File: config.mk
export PLATFORM = asap7
export DESIGN_NAME = pool2x2_stream_flat
export DESIGN_NICKNAME = d
export VERILOG_FILES = /design/src/rtl/pool2x2_stream_if.sv /design/src/rtl/pool2x2_stream.sv /design/src/flat_wrapper.sv
export SDC_FILE = /design/constraint.sdc
export NUM_CORES = 1
export LEC_CHECK = 0
export BUFFER_PORTS_ARGS = -buffer_cell BUFx2_ASAP7_75t_R
export CAP_MARGIN = 10
export CELL_PAD_IN_SITES_DETAIL_PLACEMENT = 0
export CELL_PAD_IN_SITES_GLOBAL_PLACEMENT = 1
export CORE_MARGIN = 2
export CORE_UTILIZATION = 55
export CORNER = TC
export CTS_BUF_LIST = BUFx8_ASAP7_75t_R
export CTS_CLUSTER_DIAMETER = 10
export DETAILED_ROUTE_END_ITERATION = 7
export MAX_ROUTING_LAYER = M5
export PLACE_DENSITY_LB_ADDON = 0.1
export RECOVER_POWER = 25
export SYNTH_ARGS = -nofsm -noshare
export SYNTH_HDL_FRONTEND = slang
export SYNTH_SLANG_ARGS = --single-unit
File: constraint.sdc
# times in ps, capacitances in fF
create_clock -name clk -period 1000 [get_ports clk]
set_clock_uncertainty 5 [all_clocks]
set_input_delay 150 -clock clk [delete_from_list [all_inputs] [get_ports clk]]
set_output_delay 150 -clock clk [all_outputs]
set_load 2 [all_outputs]
File: src/rtl/pool2x2_stream_if.sv
// Streaming handshake bundle for pool2x2_stream.
// Input side: in_valid/in_ready/in_data. Output side: out_valid/out_ready/out_data/out_last.
// When POOL_AVG_EN is defined, the bundle also carries the per-beat mode select (0=max, 1=average).
// The slave modport is the pooling engine's view; the master modport is the view of the surrounding logic.
interface pool2x2_stream_if #(
    parameter int DATA_W = 8,
    parameter int CH     = 4
);
    logic                   in_valid;
    logic                   in_ready;
    logic [CH*DATA_W-1:0]   in_data;
    logic                   out_valid;
    logic                   out_ready;
    logic [CH*DATA_W-1:0]   out_data;
    logic                   out_last;
`ifdef POOL_AVG_EN
    logic                   mode;

    modport slave (
        input  in_valid, in_data, out_ready, mode,
        output in_ready, out_valid, out_data, out_last
    );

    modport master (
        output in_valid, in_data, out_ready, mode,
        input  in_ready, out_valid, out_data, out_last
    );
`else
    modport slave (
        input  in_valid, in_data, out_ready,
        output in_ready, out_valid, out_data, out_last
    );

    modport master (
        output in_valid, in_data, out_ready,
        input  in_ready, out_valid, out_data, out_last
    );
`endif
endinterface

File: src/rtl/pool2x2_stream.sv
// pool2x2_stream: streaming 2x2 / stride-2 pooling over raster-order pixels, CH signed lanes per beat.
// The top row of each window pair is reduced into a half-width line buffer; the bottom row
// completes the window and loads a single output register (no skid buffer).
// Optional feature macro: POOL_AVG_EN adds the mode input and the average-pooling path
// (line buffer and hold register widen to DATA_W+1 bits per lane to keep pair sums).
module pool2x2_stream #(
    parameter int DATA_W = 8,
    parameter int CH     = 4,
    parameter int IMG_W  = 28,
    parameter int IMG_H  = 28
) (
    input  logic             clk,
    input  logic             rst_n,
    pool2x2_stream_if.slave  bus
);

    localparam int COL_W = $clog2(IMG_W);
    localparam int ROW_W = $clog2(IMG_H);
    localparam int LB_D  = IMG_W / 2;
    localparam int LB_AW = (LB_D > 1) ? $clog2(LB_D) : 1;
`ifdef POOL_AVG_EN
    localparam int HW    = DATA_W + 1;
    localparam int SW    = DATA_W + 2;
`else
    localparam int HW    = DATA_W;
`endif
    localparam int PW    = CH * DATA_W;
    localparam int HPW   = CH * HW;

    if ((IMG_W < 2) || ((IMG_W % 2) != 0)) begin : g_bad_img_w
        $error("pool2x2_stream: IMG_W must be even and >= 2");
    end
    if ((IMG_H < 2) || ((IMG_H % 2) != 0)) begin : g_bad_img_h
        $error("pool2x2_stream: IMG_H must be even and >= 2");
    end

    // Window phase is implied by the low bits of the counters: {row[0], col[0]}.
    typedef enum logic [1:0] {
        EVEN_L = 2'b00,
        EVEN_R = 2'b01,
        ODD_L  = 2'b10,
        ODD_R  = 2'b11
    } phase_e;

    logic [COL_W-1:0] col_q, col_d;
    logic [ROW_W-1:0] row_q, row_d;
    logic [HPW-1:0]   hold_q, hold_d;
    logic             out_valid_q, out_valid_d;
    logic [PW-1:0]    out_data_q, out_data_d;
    logic             out_last_q, out_last_d;

    logic [HPW-1:0]   lb_mem [LB_D];
    logic [HPW-1:0]   lb_rd_s;
    logic [LB_AW-1:0] lb_idx_s;
    logic             lb_we_s;

    phase_e           phase_s;
    logic             in_ready_s;
    logic             in_fire_s;
    logic             out_fire_s;
    logic             last_col_s;
    logic             last_row_s;
    logic [HPW-1:0]   px_wide_s;
    logic [HPW-1:0]   pair_s;
    logic [PW-1:0]    res_s;

    // Sign-extend one input lane to the hold/line-buffer lane width.
    function automatic logic signed [HW-1:0] widen_f(input logic [DATA_W-1:0] v);
        return HW'($signed(v));
    endfunction

    // Per-lane signed maximum; on a tie either operand is the same value.
    function automatic logic signed [HW-1:0] max_f(input logic signed [HW-1:0] a,
                                                   input logic signed [HW-1:0] b);
        return (a > b) ? a : b;
    endfunction

`ifdef POOL_AVG_EN
    // Horizontal pair reduction: sum (average mode) or max.
    function automatic logic signed [HW-1:0] pair_f(input logic signed [HW-1:0] a,
                                                    input logic signed [HW-1:0] b,
                                                    input logic             avg);
        if (avg) begin
            return a + b;
        end else begin
            return max_f(a, b);
        end
    endfunction

    // Window result: 4-sum floored by arithmetic shift, or max of the two pair results.
    function automatic logic [DATA_W-1:0] final_f(input logic signed [HW-1:0] top,
                                                  input logic signed [HW-1:0] bot,
                                                  input logic             avg);
        logic signed [SW-1:0] sum4;
        sum4 = SW'(top) + SW'(bot);
        if (avg) begin
            return DATA_W'(sum4 >>> 2);
        end else begin
            return DATA_W'(max_f(top, bot));
        end
    endfunction

    logic mode_s;
    assign mode_s = bus.mode;
`else
    // Horizontal pair reduction (max-only build).
    function automatic logic signed [HW-1:0] pair_f(input logic signed [HW-1:0] a,
                                                    input logic signed [HW-1:0] b);
        return max_f(a, b);
    endfunction

    // Window result: max of the top-row and bottom-row pair results.
    function automatic logic [DATA_W-1:0] final_f(input logic signed [HW-1:0] top,
                                                  input logic signed [HW-1:0] bot);
        return DATA_W'(max_f(top, bot));
    endfunction
`endif

    assign in_ready_s   = !out_valid_q || bus.out_ready;
    assign in_fire_s    = bus.in_valid && in_ready_s;
    assign out_fire_s   = out_valid_q && bus.out_ready;
    assign phase_s      = phase_e'({row_q[0], col_q[0]});
    assign last_col_s   = (col_q == COL_W'(IMG_W - 1));
    assign last_row_s   = (row_q == ROW_W'(IMG_H - 1));
    assign lb_idx_s     = LB_AW'(col_q >> 1);
    assign lb_rd_s      = lb_mem[lb_idx_s];
    assign lb_we_s      = in_fire_s && (phase_s == EVEN_R);

    assign bus.in_ready  = in_ready_s;
    assign bus.out_valid = out_valid_q;
    assign bus.out_data  = out_data_q;
    assign bus.out_last  = out_last_q;

    // Per-lane datapath: widened pixel, pair reduction with the held pixel, window result.
    always_comb begin
        px_wide_s = '0;
        pair_s    = '0;
        res_s     = '0;
        for (int i = 0; i < CH; i++) begin
            px_wide_s[i*HW +: HW] = widen_f(bus.in_data[i*DATA_W +: DATA_W]);
`ifdef POOL_AVG_EN
            pair_s[i*HW +: HW]    = pair_f(hold_q[i*HW +: HW], px_wide_s[i*HW +: HW], mode_s);
            res_s[i*DATA_W +: DATA_W] = final_f(lb_rd_s[i*HW +: HW], pair_s[i*HW +: HW], mode_s);
`else
            pair_s[i*HW +: HW]    = pair_f(hold_q[i*HW +: HW], px_wide_s[i*HW +: HW]);
            res_s[i*DATA_W +: DATA_W] = final_f(lb_rd_s[i*HW +: HW], pair_s[i*HW +: HW]);
`endif
        end
    end

    // Next-state: raster counters, hold register and output register updates.
    always_comb begin
        col_d       = col_q;
        row_d       = row_q;
        hold_d      = hold_q;
        out_valid_d = out_valid_q;
        out_data_d  = out_data_q;
        out_last_d  = out_last_q;

        if (in_fire_s) begin
            if (last_col_s) begin
                col_d = '0;
                if (last_row_s) begin
                    row_d = '0;
                end else begin
                    row_d = row_q + ROW_W'(1);
                end
            end else begin
                col_d = col_q + COL_W'(1);
            end

            case (phase_s)
                EVEN_L, ODD_L: begin
                    hold_d = px_wide_s;
                end
                EVEN_R: begin
                    hold_d = hold_q;
                end
                ODD_R: begin
                    out_valid_d = 1'b1;
                    out_data_d  = res_s;
                    out_last_d  = last_col_s && last_row_s;
                end
                default: begin
                    hold_d = hold_q;
                end
            endcase
        end else begin
            col_d = col_q;
        end

        // A drain without a simultaneous ODD_R load empties the output register.
        if (out_fire_s && !(in_fire_s && (phase_s == ODD_R))) begin
            out_valid_d = 1'b0;
        end else begin
            out_valid_d = out_valid_d;
        end
    end

    // State register with synchronous active-low reset.
    always_ff @(posedge clk) begin
        if (!rst_n) begin
            col_q       <= '0;
            row_q       <= '0;
            hold_q      <= '0;
            out_valid_q <= 1'b0;
            out_data_q  <= '0;
            out_last_q  <= 1'b0;
        end else begin
            col_q       <= col_d;
            row_q       <= row_d;
            hold_q      <= hold_d;
            out_valid_q <= out_valid_d;
            out_data_q  <= out_data_d;
            out_last_q  <= out_last_d;
        end
    end

    // Line buffer: top-row pair results, written at each EVEN_R beat and read at ODD_R.
    always_ff @(posedge clk) begin
        if (lb_we_s) begin
            lb_mem[lb_idx_s] <= pair_s;
        end
    end

endmodule

File: src/flat_wrapper.sv
// flat-port wrapper written by rule: the top's interface ports become plain ports
module pool2x2_stream_flat 
#(
    parameter int DATA_W = 8,
    parameter int CH     = 4,
    parameter int IMG_W  = 28,
    parameter int IMG_H  = 28
)
  (clk, rst_n, bus_in_valid, bus_in_data, bus_out_ready, bus_in_ready, bus_out_valid, bus_out_data, bus_out_last);
  pool2x2_stream_if #(.DATA_W(DATA_W), .CH(CH)) bus_i ();
  input  logic clk;
  input  logic rst_n;
  input wire logic [$bits(bus_i.in_valid)-1:0] bus_in_valid;
  input wire logic [$bits(bus_i.in_data)-1:0] bus_in_data;
  input wire logic [$bits(bus_i.out_ready)-1:0] bus_out_ready;
  output wire logic [$bits(bus_i.in_ready)-1:0] bus_in_ready;
  output wire logic [$bits(bus_i.out_valid)-1:0] bus_out_valid;
  output wire logic [$bits(bus_i.out_data)-1:0] bus_out_data;
  output wire logic [$bits(bus_i.out_last)-1:0] bus_out_last;
  assign bus_i.in_valid = bus_in_valid;
  assign bus_i.in_data = bus_in_data;
  assign bus_i.out_ready = bus_out_ready;
  assign bus_in_ready = bus_i.in_ready;
  assign bus_out_valid = bus_i.out_valid;
  assign bus_out_data = bus_i.out_data;
  assign bus_out_last = bus_i.out_last;
  pool2x2_stream #(.DATA_W(DATA_W), .CH(CH), .IMG_W(IMG_W), .IMG_H(IMG_H)) u_core (.clk(clk), .rst_n(rst_n), .bus(bus_i));
endmodule
==> out/results.ini, run 1 <==
[run_status]
outcome=finished, violations left
violations=max-slew violations

[floorplanning]
dieArea_sq_um=948
start_util_pct=55.8
die_x_um=30.8
io_pins=71
row_count=98
dieHeight_um=30.8
core_area_sq_um=707

[clock_network]
clk_latency_ps=91
clock_sinks=528
cts.path.max_buffers=3
htreeDepth=3
postCtsSetupRepairBufs=0
cts-resized-gates=0
clk_root_buffer_cell=BUFx8
cts_buffers=67
path_clk_slew_ps=15
tritoncts=built
cts_hold_buf=0

[drt]
ant_nets=0
drc_errors=0
wl_per_cell_um=2.59
vias=27000
routed_wl_mm=8.66
viasPerCell=8.09
drtPass1Iterations=4
drtIter0Drc=645

[grt]
first_global_vias=23900
grt_max_degree=141
busiest_layer=M2
grt_overflow=0
grt_use_m4_pct=2.01
grt_pass1_wl_mm=13.1
grt_use_total_pct=13.7
m2_usage_pct=24.4
use_m3_pct=22.6

[yosys]
synth_area_leaders=DFFHQNx1 (39%), AO21x1 (12%), NOR2x1 (10%)
ys.warnings.count=1
syn_area_per_cell_sq_um=0.125
synth.largest_area_cell=DFFHQNx1
synth_most_common_cell=DFFHQNx1
ys_seq_area_share_pct=39.0
synth_top_area_share_pct=39.0
syn_area_sq_um=395
synth_nets=3182
ys_types=47
syn_inst=3146
synth_common_cells=DFFHQNx1 (528), AO21x1 (522), NOR2x1 (472), INVx1 (271)
synthArstFlopShare_pct=0
yosys_most_used_dff=DFFHQNx1
synth-seq-cells=528

[sta]
hold_viol_final=0
whs_ps=47.9
max_slew_margin_pct=-18.6
finalSetupViolations=0
fin_setup_tns_ps=0
worst_slack_ps=329
fmax_mhz=1490
worst_pin_slew_ps=379
slew_viol_final=195
fin_crit_sh_pct=67.1
period_needed_ps=671
rsz0062_at_grt=no

[setup_path]
crit_required_ps=1079
critical_path.slowest_cell=DFFHQNx3
path_class=reg -> reg
cp_num_buf_inv=2
worstSetupPathDepth=11
crit_path_start_kind=register
reg2regPathDepth=11
cp_cell_sequence=INVx2 > BUFx6f > OA211x2 > OR3x1 > AO32x1 > XNOR2x2 > AO221x2 > OR3x1 > OA33x2 > OA211x2 > OR3x1
endpoint_kind=register
crit_top_cell=OR3x1
crit_arrival_ps=750
cpPeakStageDelay_ps=112
cp_max_fo=77
crit_family=compound AO/OA/AOI/OAI gates

[placement]
dpl_cell_area_sq_um=388
placed_cells=3226
place_congestion=0.646
place_ws_ps=350
io_buffers=70
hpwl_mm=5.16

[finish]
fin_area_sq_um=404
fillCellCount=3712
post_layout_nonfiller_instances=3341
diodes=0
fin_util_pct=57.1
regArea_sq_um=154
drive_gt1_share_pct=20.1
area_growth_pct=2.32
fin_nets=3085
multi_input_area_sq_um=208

[pwr]
finalPower_mw=1.59
leakage_nw=368
ir_worst_vdd_mv=1.77
power_density_nw_per_um2=3940

[run]
drv_cap=0

[min_path]
hold_depth=1
min_path_type=reg -> reg

[cells in the final DEF (no fill, tap or decap), drive strengths merged, types with 18 or more instances in the layout]
master and n:
AND4 26, AND3 84, OA31 18, DFFHQN 528, AOI21 50, AO32 28
BUF 175, INV 309, OA211 226, AND2 67, NOR2 472, NAND2 226
XOR2 19, OR3 116, OR2 21, AO21 525, OAI21 24, XNOR2 34
OA21 22
[worst paths after layout]
check / startpoint / to / slack [ps]
worst max-delay path: register / u_core.bus.out_data[29] / 329
worst min-delay path: u_core.row_q[4] / u_core.row_q[4] / 48
worst max register to register: register / u_core.bus.out_data[29] / 329
worst min register to register: u_core.row_q[4] / u_core.row_q[4] / 48
[worst register-to-register path, stage delays in order (launching register included)]
cell and delay, ps:
DFFHQNx3 112, INVx2 67, BUFx6f 54, OA211x2 106
OR3x1 30, AO32x1 40, XNOR2x2 33, AO221x2 43
OR3x1 30, OA33x2 73, OA211x2 45, OR3x1 27
[layer usage]
metal	share of wire (%)	wire (um)
M5	2.3	195
M2	39	3410
M6	0	0
M3	51	4410
M7	0	0
M4	7.5	647
[state kept, by name, summed over array words and instances, names as in the netlist, named ones only]
signal and flops:
u_core.bus.out_data 32, u_core.bus.out_last 1, u_core.bus.out_valid 1, u_core.col_q 5
u_core.hold_q 32, u_core.lb_mem 448, u_core.row_q 5
[cells by family (layout without fill, tap and decap cells)]
family	Yosys count	in the layout	synth area share (%)
buffers and inverters	535	484	8.37
XOR/XNOR	53	53	2.17
adder cells (fa/ha/maj)	3	3	0.0998
AND/OR/NAND/NOR	1062	1062	24.2
flip-flops	528	528	39.0
AO/OA/AOI/OAI	965	965	26.1
[area by class of cell]
class                      count  share of cell area, %
multi-input combinational   2083                   51.4
sequential                   528                   38.2
clock buffer                  78                   3.38
inverter                     272                   2.96
timing repair buffer          97                   1.86
tap                          246                   1.78
clock inverter                37                  0.462
[where the power goes]
group / total (mW) / leakage [nW] / internal (mW) / switching (mW)
Combinational: 0.356 / 234 / 0.161 / 0.194
Clock: 0.500 / 20.0 / 0.271 / 0.229
Sequential: 0.735 / 114 / 0.697 / 0.0377
Total: 1.59 / 368 / 1.13 / 0.461
No activity file was read; power rests on OpenSTA's default activity.
==> run 2: changes to the inputs <==
--- a/config.mk
+++ b/config.mk
@@ -5,12 +5,13 @@
 export SDC_FILE = /design/constraint.sdc
 export NUM_CORES = 1
 export LEC_CHECK = 0
+export ABC_AREA = 1
 export BUFFER_PORTS_ARGS = -buffer_cell BUFx2_ASAP7_75t_R
 export CAP_MARGIN = 10
 export CELL_PAD_IN_SITES_DETAIL_PLACEMENT = 0
 export CELL_PAD_IN_SITES_GLOBAL_PLACEMENT = 1
 export CORE_MARGIN = 2
-export CORE_UTILIZATION = 55
+export CORE_UTILIZATION = 51
 export CORNER = TC
 export CTS_BUF_LIST = BUFx8_ASAP7_75t_R
 export CTS_CLUSTER_DIAMETER = 10
==> constraint.sdc (replaced) <==
# times in ps, capacitances in fF
create_clock -name clk -period 640 [get_ports clk]
set_clock_uncertainty 5 [all_clocks]
set_input_delay 96 -clock clk [delete_from_list [all_inputs] [get_ports clk]]
set_output_delay 96 -clock clk [all_outputs]
set_load 2 [all_outputs]
==> out/results.ini, run 2 <==
[floorplanning]
dieArea_sq_um=1090
dieHeight_um=33.0
io_pins=71
die_x_um=33.0
start_util_pct=51.7
row_count=106
core_area_sq_um=827

[grt]
first_global_vias=26500
grt_pass1_wl_mm=15.1
m2_usage_pct=27.9
grt_overflow=0
grt_use_m4_pct=2.38
grt_use_total_pct=14.3
busiest_layer=M2
grt_max_degree=145
use_m3_pct=21.6

[yosys]
synth_top_area_share_pct=36.0
synth_area_leaders=DFFHQNx1 (36%), AO21x1 (14%), NOR2x1 (11%)
synth-seq-cells=528
ys.warnings.count=1
synthAdderAreaFrac_pct=0
synth_compound_area_share_pct=32.7
synth_comb_area_leader=compound AO/OA/AOI/OAI gates
synth.largest_area_cell=DFFHQNx1
synthArstFlopShare_pct=0
syn_area_sq_um=428
synth_xor_area_share_pct=1.71
synth-simple-area-share_pct=21.3
syn_area_per_cell_sq_um=0.121
ys_seq_area_share_pct=36.0
synth_common_cells=AO21x1 (677), NOR2x1 (558), DFFHQNx1 (528), INVx1 (348), AOI21x1 (331)
synth_most_common_cell=AO21x1
yosys_most_used_dff=DFFHQNx1
ys_types=37
synth_nets=3577
syn_inst=3541

[setup_path]
crit_path_start_kind=register
crit_arrival_ps=631
endpoint_kind=register
path_class=reg -> reg
crit_required_ps=707
cp_max_fo=39

[finish]
diodes=0
final_cell_mix=AO21x1 (677), NOR2x1 (559), DFFHQNx1 (525)
fin_util_pct=53.7
drive_gt1_share_pct=14.2
final_common_cell=AO21x1
area_growth_pct=3.77
fin_nets=3509
largest_register=u_core.lb_mem
largest_reg_flops=448

[drt]
drtIter0Drc=621
drc_errors=0
wl_per_cell_um=2.66
viasPerCell=7.83
vias=29700
drtPass1Iterations=4
routed_wl_mm=10.1
ant_nets=0

[sta]
max_slew_margin_pct=0.327
finalSetupViolations=0
period_needed_ps=565
fin_crit_sh_pct=88.2
worst_pin_slew_ps=319
hold_viol_final=0
fin_setup_tns_ps=0
fmax_mhz=1770
rsz0062_at_grt=no
slew_viol_final=0
whs_ps=34.2

[min_path]
min_path_type=in -> reg

[clock_network]
clk_latency_ps=92
tritoncts=built
htreeDepth=3
cts.path.max_buffers=3
cts-resized-gates=0
clock_sinks=528
path_clk_slew_ps=15
postCtsSetupRepairBufs=0
clk_root_buffer_cell=BUFx8
cts_buffers=69
cts_hold_buf=0

[pwr]
combPwrFrac_pct=26.4
p_seq_share_pct=42.2
switchingPower_mw=0.876
leakage_nw=404
switching_share_pct=32.6
clock_power_share_pct=31.4
internal-power_mw=1.81
finalPower_mw=2.69
ir_worst_vdd_mv=2.07
power_density_nw_per_um2=6060

[placement]
io_buffers=70
hpwl_mm=6.23
place_congestion=0.637

[run_status]
outcome=completed

[run]
drv_cap=0

-- run 2: logic make-up (layout without fill, tap and decap cells) --
logic type,Yosys count,after routing
AO/OA/AOI/OAI,1361,1361
XOR/XNOR,45,45
buffers and inverters,616,603
flip-flops,528,528
AND/OR/NAND/NOR,991,991
-- run 2: layout make-up --
type,instances,area (sq um)
well taps,266,7.76
inverters,351,15.6
flip-flops and latches,528,154
clock inverters,38,1.98
multi-input cells,2397,238
fillers,4361,383
repair buffers,126,11.2
clock buffers,88,15.4
-- run 2: power by group through the flow --
stage	Sequential (mW)	Clock, mW	Combinational (mW)
3_5_place_dp	1.16	0	0.706
5_1_grt	1.14	0.889	0.744
6_report	1.13	0.846	0.710
3_3_place_gp	1.16	0	0.698
2_1_floorplan	1.15	0	0.640
4_1_cts	1.13	0.854	0.708
-- run 2: layer usage --
layer | share of wire [%] | routed length (um)
M2 | 43 | 4380
M4 | 8.5 | 863
M7 | 0 | 0
M5 | 1.7 | 168
M6 | 0 | 0
M3 | 46 | 4690
-- run 2: critical path, stage by stage (launching register included) --
cell	delay, ps
DFFHQNx3	80
INVx4	54
BUFx3	66
AOI21x1	18
OR3x1	36
AOI21x1	40
INVx1	30
AOI21x1	20
NOR2x1	17
NOR2x1	19
NAND2x1	14
OAI21x1	47
INVx4	29
AOI21x1	19
OAI21x1	14
AOI21x1	16
-- run 2: path summary, 6_finish.rpt --
kind	startpoint	cells after the start	to	slack [ps]
setup / recovery	register	15	u_core.bus.out_data[12]	75
hold / removal	bus_out_ready	3	u_core.bus.out_valid	34
setup reg to reg	register	15	u_core.bus.out_data[12]	75
hold reg to reg	u_core.lb_mem[13][30]	1	u_core.lb_mem[13][30]	46
-- run 2: stage by stage --
stage | cells | cell area, sq um | worst slack, ps
floorplan | 3541 | 428 | 117
detailed placement | 3668 | 427 | 54.5
finish | 3794 | 444 | 75.4
global placement | 3668 | 427 | 62.0
global route | 3794 | 444 | 51.2
CTS | 3794 | 444 | 81.2
==> run 3: changes to the inputs <==
--- a/config.mk
+++ b/config.mk
@@ -5,19 +5,16 @@
 export SDC_FILE = /design/constraint.sdc
 export NUM_CORES = 1
 export LEC_CHECK = 0
-export ABC_AREA = 1
 export BUFFER_PORTS_ARGS = -buffer_cell BUFx2_ASAP7_75t_R
 export CAP_MARGIN = 10
-export CELL_PAD_IN_SITES_DETAIL_PLACEMENT = 0
-export CELL_PAD_IN_SITES_GLOBAL_PLACEMENT = 1
 export CORE_MARGIN = 2
-export CORE_UTILIZATION = 51
+export CORE_UTILIZATION = 62
 export CORNER = TC
 export CTS_BUF_LIST = BUFx8_ASAP7_75t_R
 export CTS_CLUSTER_DIAMETER = 10
 export DETAILED_ROUTE_END_ITERATION = 7
 export MAX_ROUTING_LAYER = M5
-export PLACE_DENSITY_LB_ADDON = 0.1
+export PLACE_DENSITY = 0.81
 export RECOVER_POWER = 25
 export SYNTH_ARGS = -nofsm -noshare
 export SYNTH_HDL_FRONTEND = slang
==> out/results.ini, run 3 (synthesized netlist as in run 1, its figures left out) <==
[run_status]
outcome=finished, violations left
violations=max-slew violations

[clock_network]
path_clk_slew_ps=16
htreeDepth=2
clk_root_buffer_cell=BUFx8
postCtsSetupRepairBufs=0
cts-resized-gates=0
cts_hold_buf=0
clk_latency_ps=94
clock_sinks=528
cts_buffers=60
cts.path.max_buffers=3
tritoncts=built

[finish]
drive_gt1_share_pct=20.9
fin_area_sq_um=406
final_cell_mix=DFFHQNx1 (525), AO21x1 (524), NOR2x1 (472)
diodes=0
largest_reg_flops=448
final_common_cell=DFFHQNx1
largest_register=u_core.lb_mem
fillCellCount=3066
fin_nets=3104
area_growth_pct=2.99

[placement]
place_congestion=0.629
io_buffers=70
dpl_cell_area_sq_um=391
place_ws_ps=74.5
hpwl_mm=5.21

[sta]
fin_crit_sh_pct=88.8
fmax_mhz=1760
finalSetupViolations=0
hold_viol_final=0
worst_slack_ps=71.6
rsz0062_at_grt=no
fin_setup_tns_ps=0
period_needed_ps=568
max_slew_margin_pct=-8.78
slew_viol_final=65
worst_pin_slew_ps=348

[min_path]
min_path_type=in -> reg

[drt]
drc_errors=0
drtIter0Drc=709
viasPerCell=8.13
drtPass1Iterations=4
wl_per_cell_um=2.46
ant_nets=0
routed_wl_mm=8.23
vias=27200

[setup_path]
cpPeakStageDelay_ps=96
crit_required_ps=721
critical_path.slowest_cell=DFFHQNx3
cp_cell_sequence=BUFx10 > OA211x2 > OR3x1 > AO32x1 > AND3x1 > OR5x1 > AOI211x1 > AOI221x1 > AND3x1 > OR3x1
cp_max_fo=93
crit_path_start_kind=register
cp_num_buf_inv=1
crit_family=compound AO/OA/AOI/OAI gates
path_class=reg -> reg
crit_arrival_ps=649
endpoint_kind=register

[floorplanning]
dieArea_sq_um=854
dieHeight_um=29.2
io_pins=71
core_area_sq_um=625
start_util_pct=63.1
die_x_um=29.2
row_count=92

[pwr]
finalPower_mw=2.47
power_density_nw_per_um2=6080
leakage_nw=376
ir_worst_vdd_mv=2.65

[grt]
first_global_vias=24900
grt_use_total_pct=14.5
grt_max_degree=119
grt_overflow=0
grt_pass1_wl_mm=12.7

[run]
drv_cap=0

[run 3: cell count changes in the layout (fill, tap and decap cells not counted), sizes merged, moves of 50 or more]
| cell | delta |
|---|---|
| OAI21 | -189 |
| AOI21 | -281 |
| NOR2 | -91 |
| OR3 | +84 |
| OA211 | +186 |
| AO21 | -152 |
| AND3 | +60 |
| OA21 | -50 |
| INV | -82 |
[run 3: worst register-to-register path, stage by stage (launching register included)]
cell and delay [ps]:
DFFHQNx3 96, BUFx10 52, OA211x2 103, OR3x1 31, AO32x1 51, AND3x1 32, OR5x1 55, AOI211x1 26
AOI221x1 49, AND3x1 34, OR3x1 29
[run 3: power breakdown]
part           switching (mW)  internal [mW]  total, mW
clock                   0.351          0.411      0.762
sequential             0.0561           1.09       1.14
combinational           0.305          0.257      0.563
total                   0.713           1.76       2.47
[run 3: metal layers]
| metal | wire (um) | global-route usage (%) | part of all wire (%) | up-vias |
|---|---|---|---|---|
| M7 | 0 | - | 0 | - |
| M6 | 0 | - | 0 | 0 |
| M5 | 188 | 2.02 | 2.3 | 0 |
| M4 | 910 | 1.93 | 11 | 200 |
| M3 | 4240 | 24.3 | 51 | 1629 |
| M2 | 2890 | 25.5 | 35 | 14900 |
| M1 | - | - | - | 10500 |
[run 3: through the flow]
| stage | std cells | hold WS, ps | utilization [%] |
|---|---|---|---|
| after floorplan | 3146 | 45.5 | - |
| after global placement | 3237 | 47.1 | 62.6 |
| after detailed placement | 3237 | 48.3 | 62.6 |
| after CTS | 3348 | 22.8 | 65.0 |
| after global routing | 3348 | 21.0 | 65.0 |
| final | 3348 | 26.4 | 65.0 |
[run 3: area by class of cell]
cell class	instances	area (sq um)	area share, %
Sequential cell	528	154	37.9
Inverter	272	12.0	2.94
Tap cell	231	6.74	1.66
Multi-Input combinational cell	2083	208	51.1
Clock inverter	35	1.82	0.449
Clock buffer	76	13.3	3.27
Timing Repair Buffer	123	11.0	2.71
[run 3: worst paths after layout]
path / from / to / slack, ps / cells past startpoint
worst max-delay path: register / u_core.bus.out_data[20] / 72 / 10
worst min-delay path: bus_out_ready / u_core.bus.out_valid / 26 / 3
worst max register to register: register / u_core.bus.out_data[20] / 72 / 10
worst min register to register: u_core.row_q[4] / u_core.row_q[4] / 49 / 1
